==> src/rtl/ex_stage_mc_if.sv <==
// ID/EX-side request bus and EX/MEM-side result bus of the multi-cycle execute stage.
interface ex_stage_mc_if #(
  parameter int DATA_W = 16,
  parameter int IMM_W  = 6,
  parameter int RA_W   = 3
);
  logic              in_valid;
  logic              flush;
  logic [3:0]        alu_op;
  logic              alu_src;
  logic [DATA_W-1:0] reg1_data;
  logic [DATA_W-1:0] reg2_data;
  logic [IMM_W-1:0]  immediate;
  logic [RA_W-1:0]   rd;
  logic [RA_W-1:0]   rt;
  logic [1:0]        reg_dst;
  logic              reg_write;
  logic [1:0]        forward_a;
  logic [1:0]        forward_b;
  logic [DATA_W-1:0] mem_forward_data;
  logic [DATA_W-1:0] wb_forward_data;
  logic              stall;
  logic              exm_valid;
  logic [DATA_W-1:0] exm_result;
  logic              exm_zero;
  logic [RA_W-1:0]   exm_write_reg;
  logic              exm_reg_write;

  modport master (
    output in_valid, flush, alu_op, alu_src, reg1_data, reg2_data, immediate,
           rd, rt, reg_dst, reg_write, forward_a, forward_b,
           mem_forward_data, wb_forward_data,
    input  stall, exm_valid, exm_result, exm_zero, exm_write_reg, exm_reg_write
  );

  modport slave (
    input  in_valid, flush, alu_op, alu_src, reg1_data, reg2_data, immediate,
           rd, rt, reg_dst, reg_write, forward_a, forward_b,
           mem_forward_data, wb_forward_data,
    output stall, exm_valid, exm_result, exm_zero, exm_write_reg, exm_reg_write
  );
endinterface

==> src/rtl/ex_stage_mc.sv <==
// Execute stage with registered EX/MEM output and an iterative shift-add multiplier /
// restoring divider that holds the pipeline while it runs.
module ex_stage_mc #(
  parameter int DATA_W   = 16,
  parameter int IMM_W    = 6,
  parameter int RA_W     = 3,
  parameter int LINK_REG = 7
) (
  input logic          clk,
  input logic          rst_n,
  ex_stage_mc_if.slave bus
);
  localparam logic [3:0] ALU_ADD = 4'd0;
  localparam logic [3:0] ALU_SUB = 4'd1;
  localparam logic [3:0] ALU_AND = 4'd2;
  localparam logic [3:0] ALU_OR  = 4'd3;
  localparam logic [3:0] ALU_XOR = 4'd4;
  localparam logic [3:0] ALU_NOR = 4'd5;
  localparam logic [3:0] ALU_SLT = 4'd6;
  localparam logic [3:0] ALU_SLL = 4'd7;
  localparam logic [3:0] ALU_SRL = 4'd8;
  localparam logic [3:0] ALU_SRA = 4'd9;
  localparam logic [3:0] ALU_MUL = 4'd10;
  localparam logic [3:0] ALU_DIV = 4'd11;

  localparam int                 CNT_W    = $clog2(DATA_W);
  localparam logic [CNT_W-1:0]   CNT_LAST = CNT_W'(DATA_W - 1);

  typedef enum logic {IDLE = 1'b0, BUSY = 1'b1} state_t;

  state_t            state_r, state_n;
  logic [CNT_W-1:0]  cnt_r, cnt_n;
  logic [IMM_W-1:0]  imm_s;
  logic [DATA_W-1:0] imm_ext_s, op_a_s, fwd_b_s, op_b_s, alu_res_s;
  logic [CNT_W-1:0]  sh_s;
  logic              slt_s, mc_op_s, stall_s;
  logic [RA_W-1:0]   wreg_s;

  // a_r: multiplicand (MUL) or dividend/quotient (DIV); b_r: multiplier or divisor;
  // acc_r: partial product or partial remainder.
  logic [DATA_W-1:0] a_r, b_r, acc_r, a_n, b_n, acc_n;
  logic              div_r, div_n, mc_rw_r, mc_rw_n;
  logic [RA_W-1:0]   mc_wreg_r, mc_wreg_n;
  logic [DATA_W:0]   rem_sh_s;
  logic              div_ge_s;
  logic [DATA_W-1:0] div_rem_s, div_quo_s, mul_acc_s, mc_res_s;

  logic              exm_valid_r, exm_valid_n, exm_zero_r, exm_zero_n, exm_rw_r, exm_rw_n;
  logic [DATA_W-1:0] exm_result_r, exm_result_n;
  logic [RA_W-1:0]   exm_wreg_r, exm_wreg_n;

  assign imm_s     = bus.immediate;
  assign imm_ext_s = DATA_W'($signed(imm_s));
  assign sh_s      = op_b_s[CNT_W-1:0];
  assign slt_s     = $signed(op_a_s) < $signed(op_b_s);
  assign mc_op_s   = (bus.alu_op == ALU_MUL) || (bus.alu_op == ALU_DIV);

  // Forwarding muxes, immediate select and destination select.
  always_comb begin
    case (bus.forward_a)
      2'b01:   op_a_s = bus.mem_forward_data;
      2'b10:   op_a_s = bus.wb_forward_data;
      default: op_a_s = bus.reg1_data;
    endcase
    case (bus.forward_b)
      2'b01:   fwd_b_s = bus.mem_forward_data;
      2'b10:   fwd_b_s = bus.wb_forward_data;
      default: fwd_b_s = bus.reg2_data;
    endcase
    if (bus.alu_src) begin
      op_b_s = imm_ext_s;
    end else begin
      op_b_s = fwd_b_s;
    end
    case (bus.reg_dst)
      2'b01:   wreg_s = bus.rt;
      2'b10:   wreg_s = RA_W'(LINK_REG);
      default: wreg_s = bus.rd;
    endcase
  end

  // Single-cycle ALU.
  always_comb begin
    alu_res_s = '0;
    case (bus.alu_op)
      ALU_ADD: alu_res_s = op_a_s + op_b_s;
      ALU_SUB: alu_res_s = op_a_s - op_b_s;
      ALU_AND: alu_res_s = op_a_s & op_b_s;
      ALU_OR:  alu_res_s = op_a_s | op_b_s;
      ALU_XOR: alu_res_s = op_a_s ^ op_b_s;
      ALU_NOR: alu_res_s = ~(op_a_s | op_b_s);
      ALU_SLT: alu_res_s = {{(DATA_W-1){1'b0}}, slt_s};
      ALU_SLL: alu_res_s = op_a_s << sh_s;
      ALU_SRL: alu_res_s = op_a_s >> sh_s;
      ALU_SRA: alu_res_s = DATA_W'($signed(op_a_s) >>> sh_s);
      default: alu_res_s = '0;
    endcase
  end

  // One multiply or divide iteration; a zero divisor always compares ">=" so the quotient fills with ones.
  always_comb begin
    rem_sh_s  = {acc_r, a_r[DATA_W-1]};
    div_ge_s  = rem_sh_s >= {1'b0, b_r};
    div_quo_s = {a_r[DATA_W-2:0], div_ge_s};
    if (div_ge_s) begin
      div_rem_s = rem_sh_s[DATA_W-1:0] - b_r;
    end else begin
      div_rem_s = rem_sh_s[DATA_W-1:0];
    end
    if (b_r[0]) begin
      mul_acc_s = acc_r + a_r;
    end else begin
      mul_acc_s = acc_r;
    end
    if (div_r) begin
      mc_res_s = div_quo_s;
    end else begin
      mc_res_s = mul_acc_s;
    end
  end

  // Next-state, stall and EX/MEM load decisions.
  always_comb begin
    state_n      = state_r;
    cnt_n        = cnt_r;
    a_n          = a_r;
    b_n          = b_r;
    acc_n        = acc_r;
    div_n        = div_r;
    mc_rw_n      = mc_rw_r;
    mc_wreg_n    = mc_wreg_r;
    exm_valid_n  = 1'b0;
    exm_rw_n     = 1'b0;
    exm_result_n = exm_result_r;
    exm_zero_n   = exm_zero_r;
    exm_wreg_n   = exm_wreg_r;
    stall_s      = 1'b0;
    if (bus.flush) begin
      state_n = IDLE;
      cnt_n   = '0;
    end else if (state_r == IDLE) begin
      if (bus.in_valid && mc_op_s) begin
        stall_s   = 1'b1;
        state_n   = BUSY;
        cnt_n     = '0;
        a_n       = op_a_s;
        b_n       = op_b_s;
        acc_n     = '0;
        div_n     = (bus.alu_op == ALU_DIV);
        mc_rw_n   = bus.reg_write;
        mc_wreg_n = wreg_s;
      end else if (bus.in_valid) begin
        exm_valid_n  = 1'b1;
        exm_rw_n     = bus.reg_write;
        exm_result_n = alu_res_s;
        exm_zero_n   = (alu_res_s == '0);
        exm_wreg_n   = wreg_s;
      end else begin
        state_n = IDLE;
      end
    end else begin
      cnt_n = cnt_r + CNT_W'(1);
      if (div_r) begin
        a_n   = div_quo_s;
        acc_n = div_rem_s;
      end else begin
        a_n   = {a_r[DATA_W-2:0], 1'b0};
        b_n   = {1'b0, b_r[DATA_W-1:1]};
        acc_n = mul_acc_s;
      end
      if (cnt_r == CNT_LAST) begin
        state_n      = IDLE;
        cnt_n        = '0;
        exm_valid_n  = 1'b1;
        exm_rw_n     = mc_rw_r;
        exm_result_n = mc_res_s;
        exm_zero_n   = (mc_res_s == '0);
        exm_wreg_n   = mc_wreg_r;
      end else begin
        stall_s = 1'b1;
      end
    end
  end

  // FSM state and iteration counter.
  always_ff @(posedge clk or negedge rst_n) begin
    if (!rst_n) begin
      state_r <= IDLE;
      cnt_r   <= '0;
    end else begin
      state_r <= state_n;
      cnt_r   <= cnt_n;
    end
  end

  // Latched multi-cycle operands/accumulator and the EX/MEM register.
  always_ff @(posedge clk or negedge rst_n) begin
    if (!rst_n) begin
      a_r          <= '0;
      b_r          <= '0;
      acc_r        <= '0;
      div_r        <= 1'b0;
      mc_rw_r      <= 1'b0;
      mc_wreg_r    <= '0;
      exm_valid_r  <= 1'b0;
      exm_rw_r     <= 1'b0;
      exm_result_r <= '0;
      exm_zero_r   <= 1'b0;
      exm_wreg_r   <= '0;
    end else begin
      a_r          <= a_n;
      b_r          <= b_n;
      acc_r        <= acc_n;
      div_r        <= div_n;
      mc_rw_r      <= mc_rw_n;
      mc_wreg_r    <= mc_wreg_n;
      exm_valid_r  <= exm_valid_n;
      exm_rw_r     <= exm_rw_n;
      exm_result_r <= exm_result_n;
      exm_zero_r   <= exm_zero_n;
      exm_wreg_r   <= exm_wreg_n;
    end
  end

  assign bus.stall         = rst_n & stall_s;
  assign bus.exm_valid     = exm_valid_r;
  assign bus.exm_result    = exm_result_r;
  assign bus.exm_zero      = exm_zero_r;
  assign bus.exm_write_reg = exm_wreg_r;
  assign bus.exm_reg_write = exm_rw_r;
endmodule

==> src/flat_wrapper.sv <==
// flat-port wrapper written by rule: the top's interface ports become plain ports
module ex_stage_mc_flat 
#(
  parameter int DATA_W   = 16,
  parameter int IMM_W    = 6,
  parameter int RA_W     = 3,
  parameter int LINK_REG = 7
)
  (clk, rst_n, bus_in_valid, bus_flush, bus_alu_op, bus_alu_src, bus_reg1_data, bus_reg2_data, bus_immediate, bus_rd, bus_rt, bus_reg_dst, bus_reg_write, bus_forward_a, bus_forward_b, bus_mem_forward_data, bus_wb_forward_data, bus_stall, bus_exm_valid, bus_exm_result, bus_exm_zero, bus_exm_write_reg, bus_exm_reg_write);
  ex_stage_mc_if #(.DATA_W(DATA_W), .IMM_W(IMM_W), .RA_W(RA_W)) bus_i ();
  input logic clk;
  input logic rst_n;
  input wire logic [$bits(bus_i.in_valid)-1:0] bus_in_valid;
  input wire logic [$bits(bus_i.flush)-1:0] bus_flush;
  input wire logic [$bits(bus_i.alu_op)-1:0] bus_alu_op;
  input wire logic [$bits(bus_i.alu_src)-1:0] bus_alu_src;
  input wire logic [$bits(bus_i.reg1_data)-1:0] bus_reg1_data;
  input wire logic [$bits(bus_i.reg2_data)-1:0] bus_reg2_data;
  input wire logic [$bits(bus_i.immediate)-1:0] bus_immediate;
  input wire logic [$bits(bus_i.rd)-1:0] bus_rd;
  input wire logic [$bits(bus_i.rt)-1:0] bus_rt;
  input wire logic [$bits(bus_i.reg_dst)-1:0] bus_reg_dst;
  input wire logic [$bits(bus_i.reg_write)-1:0] bus_reg_write;
  input wire logic [$bits(bus_i.forward_a)-1:0] bus_forward_a;
  input wire logic [$bits(bus_i.forward_b)-1:0] bus_forward_b;
  input wire logic [$bits(bus_i.mem_forward_data)-1:0] bus_mem_forward_data;
  input wire logic [$bits(bus_i.wb_forward_data)-1:0] bus_wb_forward_data;
  output wire logic [$bits(bus_i.stall)-1:0] bus_stall;
  output wire logic [$bits(bus_i.exm_valid)-1:0] bus_exm_valid;
  output wire logic [$bits(bus_i.exm_result)-1:0] bus_exm_result;
  output wire logic [$bits(bus_i.exm_zero)-1:0] bus_exm_zero;
  output wire logic [$bits(bus_i.exm_write_reg)-1:0] bus_exm_write_reg;
  output wire logic [$bits(bus_i.exm_reg_write)-1:0] bus_exm_reg_write;
  assign bus_i.in_valid = bus_in_valid;
  assign bus_i.flush = bus_flush;
  assign bus_i.alu_op = bus_alu_op;
  assign bus_i.alu_src = bus_alu_src;
  assign bus_i.reg1_data = bus_reg1_data;
  assign bus_i.reg2_data = bus_reg2_data;
  assign bus_i.immediate = bus_immediate;
  assign bus_i.rd = bus_rd;
  assign bus_i.rt = bus_rt;
  assign bus_i.reg_dst = bus_reg_dst;
  assign bus_i.reg_write = bus_reg_write;
  assign bus_i.forward_a = bus_forward_a;
  assign bus_i.forward_b = bus_forward_b;
  assign bus_i.mem_forward_data = bus_mem_forward_data;
  assign bus_i.wb_forward_data = bus_wb_forward_data;
  assign bus_stall = bus_i.stall;
  assign bus_exm_valid = bus_i.exm_valid;
  assign bus_exm_result = bus_i.exm_result;
  assign bus_exm_zero = bus_i.exm_zero;
  assign bus_exm_write_reg = bus_i.exm_write_reg;
  assign bus_exm_reg_write = bus_i.exm_reg_write;
  ex_stage_mc #(.DATA_W(DATA_W), .IMM_W(IMM_W), .RA_W(RA_W), .LINK_REG(LINK_REG)) u_core (.clk(clk), .rst_n(rst_n), .bus(bus_i));
endmodule
==> config.mk <==
export PLATFORM = ihp-sg13g2
export DESIGN_NAME = ex_stage_mc_flat
export DESIGN_NICKNAME = d
export VERILOG_FILES = /design/src/rtl/ex_stage_mc_if.sv /design/src/rtl/ex_stage_mc.sv /design/src/flat_wrapper.sv
export SDC_FILE = /design/constraint.sdc
export NUM_CORES = 1
export LEC_CHECK = 0
export ABC_AREA = 1
export BUFFER_PORTS_ARGS = -buffer_cell sg13g2_buf_2
export CELL_PAD_IN_SITES_DETAIL_PLACEMENT = 0
export CELL_PAD_IN_SITES_GLOBAL_PLACEMENT = 1
export CORE_MARGIN = 18
export CORE_UTILIZATION = 40
export CTS_CLUSTER_DIAMETER = 80
export DETAILED_ROUTE_END_ITERATION = 6
export PLACE_DENSITY = 0.84
export SYNTH_ARGS = -nofsm -noshare
export SYNTH_HDL_FRONTEND = slang
export SYNTH_SLANG_ARGS = --single-unit
==> constraint.sdc <==
create_clock -name clk -period 6.6 [get_ports clk]
set_clock_uncertainty 0.15 [all_clocks]
set_input_delay 0.66 -clock clk [delete_from_list [all_inputs] [get_ports clk]]
set_output_delay 0.66 -clock clk [all_outputs]
set_load 0.02 [all_outputs]
==> results of run 1 <==
## worst reg2reg max path, stage by stage (launching register included)
cell,delay [ps]
dfrbpq_1,200
inv_1,80
nand2_1,80
nand2_1,60
o21ai_1,90
nand2_1,60
o21ai_1,80
a21oi_1,130
a21oi_1,130
o21ai_1,210
a21oi_2,110
o21ai_1,220
nand2_1,100
nand3_1,50
nand2_1,70
nand3_1,50
nand2_1,90
nand3_1,70
nand2_1,100
nand3_1,90
nand3_1,210
buf_1,190
buf_1,160
a21oi_1,90
o21ai_1,90
a21o_1,130
o21ai_1,40
## per-layer routing
layer / GRT usage [%] / routed length [um]
Metal4: 0.236 / 2840
Metal3: 17.2 / 21300
Metal5: 0 / 96
Metal2: 25.0 / 21800
## area by class of cell
cell class              count  share of cell area (%)
flip-flops and latches     80                    21.4
repair buffers            208                    9.35
clock buffers              17                    4.08
multi-input cells        1198                    58.9
inverters                 205                    6.35
## placed cells by master, fill, tap and decap left out, drive strengths merged
cell,Yosys,routed
nor2b,21,21
nand3,104,104
xor2,12,12
and3,3,3
nor3,26,26
a21oi,159,159
a21o,30,30
dfrbpq,80,80
nand3b,8,8
a22oi,70,70
nor2,171,171
nand4,7,7
a221oi,10,10
nor4,3,3
nand2,341,341
mux2,1,1
buf,75,225
inv,205,205
xnor2,20,20
and2,13,13
nand2b,26,26
o21ai,173,173
## cells by family after synthesis
kind of cell | after synthesis
xor+xnor | 32
mux | 1
buf+inv | 280
compound gates | 442
flops | 80
simple gates | 723
## worst max-delay path by stage
stage,from,to,slack [ps],depth (start not counted)
2_1_floorplan,bus_alu_src,u_core.bus.exm_zero$_DFFE_PN0P_,3670,29
3_3_place_gp,bus_forward_b[1],u_core.bus.exm_result[15]$_DFFE_PN0P_,2910,36
3_5_place_dp,bus_forward_b[1],u_core.bus.exm_result[0]$_DFFE_PN0P_,2830,34
4_1_cts,bus_forward_b[1],u_core.bus.exm_result[0]$_DFFE_PN0P_,3160,34
5_1_grt,bus_forward_b[1],u_core.bus.exm_result[15]$_DFFE_PN0P_,2890,36
6_report,bus_forward_b[1],u_core.bus.exm_result[0]$_DFFE_PN0P_,3100,34
## power by group through the flow
stage / Clock [mW] / Combinational (mW) / Sequential, mW
2_1_floorplan: 0 / 0.714 / 0.903
3_3_place_gp: 0 / 0.919 / 0.922
3_5_place_dp: 0 / 0.933 / 0.923
4_1_cts: 0.529 / 0.939 / 0.918
5_1_grt: 0.548 / 1.06 / 0.932
6_report: 0.526 / 0.953 / 0.918
==> summary.md, run 1 <==
| Metric | Value |
|---|---|
| Xor/xnor share of the synthesized area | `under 10%` |
| # resized after CTS | `0` |
| Total Power | `2.40 mW` |
| Overall die width | `240 um` |
| Final Cycle Share | `53.1%` |
| Top cell by count, worst path | `nand2_2` |
| Worst Path Arrival | `3530 ps` |
| Number of global-route vias before repair | `10,600` |
| Die Span Y | `240 um` |
| Status | `finished with violations` |
| Post-Place Cell Area | `17,600 um2` |
| Top-area cell type share of the netlist area | `a little under a quarter` |
| Clock power share | `21.9%` |
| Via density | `6.46` |
| Register clock-pin slew on the reported worst setup and hold paths | `30 ps` |
| Post-synth top flop | `dfrbpq_1` |
| Final WS setup | `3100 ps` |
| Slowest CP cell | `nor2_1` |
| Placed cell count | `1,691` |
| Max-fanout violation count | `1` |
| Hold WS | `~140 ps` |
| Pin count of the biggest net entering global routing | `17` |
| Switching power | `0.865 mW` |
| Switching Fraction | `36.1%` |
| Final critical-path required period | `3500 ps` |
| Mapped Area | `16,600 um2` |
| Post-Synthesis Mean Instance Area | `10.7 um2` |
| H-tree depth | `4` |
| Worst hold path depth | `2` |
| CTS max path bufs | `2` |
| Max Clock Freq | `0.285 GHz` |
| Power density over the cells | `131 nW/um2` |
| CP Class | `in -> reg` |
| CTS Sinks | `80` |
| Largest family of logic cells by synthesized area | `simple AND/OR/NAND/NOR gates` |
| Total CTS buffers | `17` |
| DR pass1 iterations | `5` |
| Tap cells | `0` |
| Max_slew headroom | `77.5%` |
| Seq cells post-synth | `80` |
| Register area | `about 3900 um2` |
| Initial antenna violation count | `0` |
| Layout cell share with drive strength beyond 1 | `13.3%` |
| Fillers | `2,656` |
| Commonest cells in the netlist | `nand2_1, inv_1, o21ai_1, a21oi_1, nor2_1` |
| Antenna-violating nets left | `0` |
| Critical R2R Launch | `u_core.a_r[15]$_DFFE_PN0P_` |
| Initial Utilization | `40.8%` |
| Yosys cell types | `34` |
| Worst-Skew Late Latency | `300 ps` |
| Most frequent cell after synthesis | `nand2_1` |
| DP HPWL | `38,500 um` |
| Endpoint type of the worst setup path | `flop` |
| Core area | `40,800 um2` |
| Mux cell area share after synthesis | `0.109%` |
| Row cnt | `53` |
| Hold endpoint | `u_core.acc_r[15]$_DFFE_PN0P_` |
| WL per Instance | `between 20 and 30 um` |
| Synth area leaders | `dfrbpq_1, nand2_1, o21ai_1` |
| Grt ovf | `0` |
| DR iter-0 viols | `827` |
| Mapped Nets | `1,650` |
| DP Worst Slack | `2830 ps` |
| Comb pwr share | `39.7%` |
| Max VDD drop | `0.00719 V` |
| Crit-path leading delay family | `simple AND/OR/NAND/NOR gates` |
| Simple-gate share of the synthesized area | `a little over a third` |
| Part of the power in registers | `38.3%` |
| Worst-margin pin slew | `565 ps` |
| Largest area contributor in the netlist | `dfrbpq_1` |
| Delay of the slowest critical-path stage | `240 ps` |
| Worst reg-to-reg setup slack | `3360 ps` |
| Die ar. | `57,600 um2` |
| Cells on worst reg2reg path | `26` |
| Area delta synth->final | `10.3%` |
| HP Class | `reg -> reg` |
| Antenna diodes | `0` |
| Num ports | `115` |
| Post-route setup TNS | `0 ps` |
| Global Route Usage Sum | `10.4%` |
| Seq/Total Area, Yosys | `23.6%` |
| Static Leak | `1470 nW` |
| Post-CTS setup buffers | `0` |
| Area occupied by multi-input gates | `10,800 um2` |
| Root Buffer | `buf_8` |
| Routed vias | `11,000` |
| Routed WL | `between 40,000 and 50,000 um` |
| Max FO, Critical Path | `6` |
| Hold Fails Final Rpt | `0` |
| Critical Path Source Type | `input port` |
| # port buffers | `114` |
| DRC | `0` |
| Max Cap Viol | `0` |
| Fin cells | `about 1,700` |
| First-pass GRT wire length | `between 70,000 and 80,000 um` |
| CP bufs+invs | `4` |
| Core Util, Final | `45.0%` |
| Hold buffer count at CTS | `0` |
| CTS tree | `done` |
| RSZ-0062 raised after global routing | `no` |
| Cell area after layout | `18,400 um2` |
| Compound-gate portion of the synthesized area | `26.1%` |
| Cell-internal power | `approximately 1.5 mW` |
| RePlAce Congestion | `0.594` |
| Slew Limit Fails | `0` |
| Min-delay src | `u_core.acc_r[15]$_DFFE_PN0P_` |
| Mapped Cells | `1,558` |
| Final setup violation count | `0` |
| Nets | `1,802` |
| CP required | `6630 ps` |
| Warning count from the yosys run | `1` |
| Worst R2R End | `u_core.acc_r[12]$_DFFE_PN0P_` |
| Failing checks | `fanout limit` |
(Power assumes the default switching activity.)
==> run 2, diff against run 1 <==
ABC_AREA = 0   (was 1)
PLACE_DENSITY = 0.82   (was 0.84)
clock period = 3.2 ns   (was 6.6 ns; I/O delays follow)
==> run 2 against run 1 <==
  * The flow still finishes with violations (fanout limit)
  * Clock power increased by 110%
  * Global-route usage increased by 0.20 points
  * Synthesized cell count increased by 21%
==> summary.md, run 2 <==
| Metric | Value |
|---|---|
| Hold Fails Final Rpt | `0 (unchanged)` |
| Metal4 Track Usage GR | `0.638% (+0.40 points)` |
| Die Span Y | `277 um (+15%)` |
| Register clock-pin slew on the reported worst setup and hold paths | `30 ps (about the same)` |
| # resized after CTS | `0 (unchanged)` |
| # port buffers | `114 (unchanged)` |
| Area delta synth->final | `5.48%` |
| HP Class | `in -> reg` |
| Cell area after layout | `24,400 um2 (+33%)` |
| CP Class | `in -> reg` |
| Critical Path Source Type | `input port` |
| Mapped Cells | `1,886 (+21%)` |
| Max Clock Freq | `0.332 GHz` |
| Max_slew headroom | `71.7% (-5.7 points)` |
| CTS Sinks | `80 (unchanged)` |
| Post-CTS setup buffers | `0 (unchanged)` |
| WL per Instance | `31.7 um (+18%)` |
| Endpoint type of the worst setup path | `flop` |
| Mapped Nets | `1,978 (+20%)` |
| Worst Path Arrival | `3040 ps (-490 ps)` |
| Via density | `7.26 (+12%)` |
| Antenna-violating nets left | `0 (unchanged)` |
| Antenna diodes | `0 (unchanged)` |
| CTS max path bufs | `2 (unchanged)` |
| CP required | `3230 ps (-3400 ps)` |
| Hold buffer count at CTS | `0 (unchanged)` |
| Routed vias | `14,700 (+33%)` |
| Slew Limit Fails | `0 (unchanged)` |
| Number of global-route vias before repair | `14,100 (+32%)` |
| Metal2 Track Usage GR | `25.3% (+0.27 points)` |
| Synth area leaders | `dfrbpq_1, mux2_1, o21ai_1` |
| Post-Place Cell Area | `23,700 um2 (+35%)` |
| DP HPWL | `53,000 um (+38%)` |
| Overall die width | `277 um (+15%)` |
| DRC | `0 (unchanged)` |
| Max VDD drop | `0.00697 V (-3.0%)` |
| Nets | `2,116 (+17%)` |
| Max Cap Viol | `0 (unchanged)` |
| H-tree depth | `4 (unchanged)` |
| Num ports | `115 (unchanged)` |
| Failing checks | `fanout limit` |
| Static Leak | `2150 nW (+46%)` |
| Tap cells | `0 (unchanged)` |
| Final Cycle Share | `94.3%` |
| Post-Synthesis Mean Instance Area | `12.3 um2 (+15%)` |
| Global Route Usage Sum | `10.6% (+0.20 points)` |
| Power density over the cells | `257 nW/um2 (+97%)` |
| Commonest non-fill, non-tap cell in the layout | `buf_1` |
| Root Buffer | `buf_8` |
| Warning count from the yosys run | `1 (unchanged)` |
| Yosys cell types | `39 (+15%)` |
| CTS tree | `done` |
| Final critical-path required period | `3020 ps` |
| Most frequent cells in the layout | `buf_1, o21ai_1, nand2_1, nor2_1, a21oi_1` |
| Worst-margin pin slew | `708 ps (+143 ps)` |
| DR pass1 iterations | `5 (unchanged)` |
| First-pass GRT wire length | `96,100 um (+37%)` |
| Routed WL | `64,100 um (+39%)` |
| Initial antenna violation count | `0 (unchanged)` |
| Mapped Area | `23,200 um2 (+39%)` |
| Seq/Total Area, Yosys | `16.9% (-6.6 points)` |
| Final setup violation count | `0 (unchanged)` |
| Grt ovf | `0 (unchanged)` |
| Max FO, Critical Path | `8 (+2)` |
| Seq cells post-synth | `80 (unchanged)` |
| Most frequent cell after synthesis | `o21ai_1` |
| Post-route setup TNS | `0 ps (unchanged)` |
| Max-fanout violation count | `1 (unchanged)` |
| Largest area contributor in the netlist | `dfrbpq_1` |
| Layout cell share with drive strength beyond 1 | `9.69% (-3.6 points)` |
| Top Usage Layer GRT | `Metal2` |
| RePlAce Congestion | `0.582 (-2.0%)` |
| Total CTS buffers | `17 (unchanged)` |
| DR iter-0 viols | `1,097 (+33%)` |
| Commonest cells in the netlist | `o21ai_1, nand2_1, nor2_1, a21oi_1, buf_1` |
| Worst-Skew Late Latency | `300 ps (about the same)` |
| Status | `finished with violations` |
| Initial Utilization | `40.5% (-0.29 points)` |
| Top-area cell type share of the netlist area | `16.9% (-6.6 points)` |
| Row cnt | `63 (+19%)` |
| Metal3 Track Usage GR | `17.3% (+0.16 points)` |
| Die ar. | `76,500 um2 (+33%)` |
| Total Power | `6.27 mW (+160%)` |
| Core area | `57,200 um2 (+40%)` |
| RSZ-0062 raised after global routing | `no` |
| Pin count of the biggest net entering global routing | `17 (unchanged)` |
| Post-synth top flop | `dfrbpq_1` |
-- run 2: layout make-up --
class | count | area, um2
fillers | 3664 | 32700
multi-input cells | 1477 | 16200
flip-flops and latches | 80 | 3920
repair buffers | 381 | 3150
clock buffers | 17 | 749
inverters | 67 | 370
-- run 2: cells by family after synthesis --
logic type	count (synthesis)	share of synthesized area, %
flops	80	16.9
compound gates	484	21.2
xor+xnor	64	4.01
mux	165	15.3
buf+inv	329	13.0
simple gates	764	29.6
-- run 2: final timing paths --
| kind | slack [ps] | startpoint | cells after the start | endpoint |
|---|---|---|---|---|
| hold reg to reg | 130 | u_core.bus.exm_result[0]$_DFFE_PN0P_ | 2 | u_core.bus.exm_result[0]$_DFFE_PN0P_ |
| max in group asynchronous | 2040 | rst_n | 4 | u_core.mc_wreg_r[1]$_DFFE_PN0P_ |
| setup reg to reg | 280 | u_core.acc_r[1]$_DFFE_PN0P_ | 13 | u_core.acc_r[12]$_DFFE_PN0P_ |
| hold / removal | 50 | bus_reg_write | 3 | u_core.bus.exm_reg_write$_DFF_PN0_ |
| min in group asynchronous | 120 | rst_n | 1 | u_core.acc_r[14]$_DFFE_PN0P_ |
| setup / recovery | 180 | bus_forward_b[0] | 16 | u_core.bus.exm_zero$_DFFE_PN0P_ |
-- run 2: routing by layer --
metal,routed length (um),vias to the layer above
Metal5,139,-
Metal4,4960,13
Metal3,29100,737
Metal2,29900,6937
Metal1,-,6986
-- run 2: worst max-delay path, stage by stage --
cell,delay [ps]
buf_2,110
buf_1,220
buf_1,220
mux2_1,210
a221oi_1,550
nor2b_2,300
nor2_1,80
xnor2_1,110
nand3_1,70
nand2_1,60
a21oi_1,80
nand4_1,240
nor3_2,130
and4_1,180
nand4_1,110
nand2_1,50
-- run 2: per-stage QoR --
stage	worst slack, ps	hold slack (ps)	utilization, %	instances
floorplan	577	113	-	1886
CTS	291	20.4	42.7	2022
global route	76.0	18.9	42.7	2022
global placement	-13.2	124	41.4	2005
finish	184	53.5	42.7	2022
detailed placement	-35.0	128	41.4	2005
-- run 2: where the power goes --
part	internal [mW]	total (mW)	switching [mW]
Combinational	1.29	3.23	1.94
Clock	0.748	1.09	0.344
Sequential	1.72	1.95	0.228
==> run 3, diff against run 2 <==
PLACE_DENSITY = 0.8   (was 0.82)
clock period = 3.8 ns   (was 3.2 ns; I/O delays follow)
==> run 3 against run 2 <==
  * The flow still finishes with violations (fanout limit)
  * Sequential power is 16% lower
  * Via count down 4.0%
  * Critical endpoint unchanged
  * Clock power shrank 16%
==> summary.md, run 3 (synthesis gave the netlist of run 2 again) <==
| Metric | Value |
|---|---|
| Initial antenna violation count | `0 (unchanged)` |
| Tap cells | `0 (unchanged)` |
| DRC | `0 (unchanged)` |
| Row cnt | `63 (unchanged)` |
| Part of the power in registers | `31.4% (+0.3 points)` |
| H-tree depth | `4 (unchanged)` |
| Number of global-route vias before repair | `13,700 (-2.9%)` |
| Post-route setup TNS | `0 ps (unchanged)` |
| Max_slew headroom | `71.4% (-0.38 points)` |
| Num ports | `115 (unchanged)` |
| Core area | `57,200 um2 (unchanged)` |
| Max VDD drop | `0.00674 V (-3.3%)` |
| Slew Limit Fails | `0 (unchanged)` |
| Routed vias | `14,100 (-4.0%)` |
| Die ar. | `76,500 um2 (unchanged)` |
| Register clock-pin slew on the reported worst setup and hold paths | `30 ps (about the same)` |
| Grt ovf | `0 (unchanged)` |
| Status | `finished with violations` |
| Fillers | `3,689 (+0.68%)` |
| Hold buffer count at CTS | `0 (unchanged)` |
| First-pass GRT wire length | `93,700 um (-2.5%)` |
| Failing checks | `fanout limit` |
| Worst-Skew Late Latency | `300 ps (about the same)` |
| Final critical-path required period | `3340 ps` |
| Post-CTS setup buffers | `0 (unchanged)` |
| Critical Path Source Type | `input port` |
| WL per Instance | `31.7 um (about the same)` |
| HP Class | `in -> reg` |
| Hold Fails Final Rpt | `0 (unchanged)` |
| Pin count of the biggest net entering global routing | `17 (unchanged)` |
| Max-fanout violation count | `1 (unchanged)` |
| Comb pwr share | `51.1% (-0.4 points)` |
| Routed WL | `62,000 um (-3.2%)` |
| Overall die width | `277 um (unchanged)` |
| Clock power share | `17.5% (about the same)` |
| DP HPWL | `51,700 um (-2.4%)` |
| Crit-path cells | `buf_2 -> buf_2 -> buf_1 -> buf_1 -> mux2_1 -> a221oi_1 -> nor2b_1 -> nor2_2 -> nor2_1 -> a221oi_1 -> nand3_1 -> nor4_1 -> nand4_1 -> nor4_1 -> and4_1 -> nand4_1 -> nand2_1` |
| Endpoint type of the worst setup path | `flop` |
| Nets | `2,049 (-3.2%)` |
| DR pass1 iterations | `5 (unchanged)` |
| # resized after CTS | `0 (unchanged)` |
| Max Clock Freq | `0.299 GHz` |
| Commonest non-fill, non-tap cell in the layout | `o21ai_1` |
| Max FO, Critical Path | `8 (unchanged)` |
| Cell-internal power | `3.13 mW (-17%)` |
| RSZ-0062 raised after global routing | `no` |
| Area occupied by multi-input gates | `16,200 um2 (unchanged)` |
| Via density | `7.21 (-0.71%)` |
| Slowest CP cell | `a221oi_1` |
| Layout cell share with drive strength beyond 1 | `8.59% (-1.1 points)` |
| Antenna-violating nets left | `0 (unchanged)` |
| Static Leak | `2180 nW (+1.5%)` |
| Initial Utilization | `40.5% (unchanged)` |
| Delay of the slowest critical-path stage | `450 ps (-100 ps)` |
| CP Class | `in -> reg` |
| Final Cycle Share | `88.0%` |
| Worst-margin pin slew | `718 ps (+9.62 ps)` |
| Switching Fraction | `40.2% (+0.17 points)` |
| Cells on worst reg2reg path | `14 (+1)` |
| CTS tree | `done` |
| # port buffers | `114 (unchanged)` |
| Max Cap Viol | `0 (unchanged)` |
| Area delta synth->final | `2.70%` |
| Die Span Y | `277 um (unchanged)` |
| Total CTS buffers | `17 (unchanged)` |
| Worst Path Arrival | `3370 ps (+330 ps)` |
| Antenna diodes | `0 (unchanged)` |
| Global Route Usage Sum | `10.3% (-0.31 points)` |
| Switching power | `2.10 mW (-16%)` |
| Root Buffer | `buf_8` |
| Power density over the cells | `220 nW/um2 (-14%)` |
| Final setup violation count | `0 (unchanged)` |
| Register area | `3920 um2 (unchanged)` |
| Worst hold path depth | `3 (unchanged)` |
| RePlAce Congestion | `0.571 (-1.8%)` |
| Most frequent cells in the layout | `o21ai_1, buf_1, nand2_1, nor2_1, a21oi_1` |
| DR iter-0 viols | `1,016 (-7.4%)` |
| CTS Sinks | `80 (unchanged)` |
| Hold WS | `108 ps (+54.8 ps)` |
| CP required | `3830 ps (+600 ps)` |
| CTS max path bufs | `2 (unchanged)` |
-- run 3: cell types whose count changed in the layout (fill, tap and decap cells not counted) --
cell,delta
buf_1,-39
buf_2,-20
buf_4,-1
buf_8,-7
-- run 3: worst paths after layout --
kind	endpoint	from	slack (ps)
max	u_core.bus.exm_zero$_DFFE_PN0P_	bus_forward_b[0]	460
min	u_core.bus.exm_reg_write$_DFF_PN0_	bus_reg_write	110
max reg2reg	u_core.acc_r[12]$_DFFE_PN0P_	u_core.b_r[0]$_DFFE_PN0P_	740
min reg2reg	u_core.bus.exm_result[0]$_DFFE_PN0P_	u_core.bus.exm_result[0]$_DFFE_PN0P_	130
max in group asynchronous	u_core.bus.exm_write_reg[1]$_DFFE_PN0P_	rst_n	2320
min in group asynchronous	u_core.bus.exm_result[0]$_DFFE_PN0P_	rst_n	170
-- run 3: metrics by stage --
stage / cells / total power [mW] / cell area (um2) / utilization (%) / setup WS (ps)
finish: 1955 / 5.23 / 23800 / 41.6 / 457
global route: 1955 / 5.53 / 23800 / 41.6 / 104
CTS: 1955 / 5.19 / 23800 / 41.6 / 462
detailed placement: 1938 / 4.26 / 23000 / 40.3 / 148
global placement: 1938 / 4.20 / 23000 / 40.3 / 283
floorplan: 1886 / 3.75 / 23200 / - / 1120
-- run 3: layer usage --
metal / track usage [%] / up-vias / wire (um)
Metal1: - / 6860 / -
Metal2: 24.0 / 6621 / 29000
Metal3: 17.4 / 601 / 28900
Metal4: 0.549 / 4 / 4060
Metal5: 0 / - / 40
-- run 3: critical path, delay by kind of cell --
family,cells,cell delay (ps)
AND/OR/NAND/NOR,10,1480
buffers and inverters,4,700
AO/OA/AOI/OAI,2,590
multiplexers,1,200
-- run 3: power groups by stage --
stage                     Sequential [mW]  Combinational (mW)  Clock, mW
final                                1.64                2.68      0.917
after global routing                 1.67                2.91      0.953
after CTS                            1.64                2.63      0.923
after detailed placement             1.65                2.62          0
after global placement               1.64                2.57          0
after floorplan                      1.53                2.22          0
-- run 3: area by class of cell --
cell class / instances / area share (%)
sequential: 80 / 16.5
clock buffer: 17 / 3.15
inverter: 67 / 1.56
multi-input combinational: 1477 / 68.3
timing repair buffer: 314 / 10.5
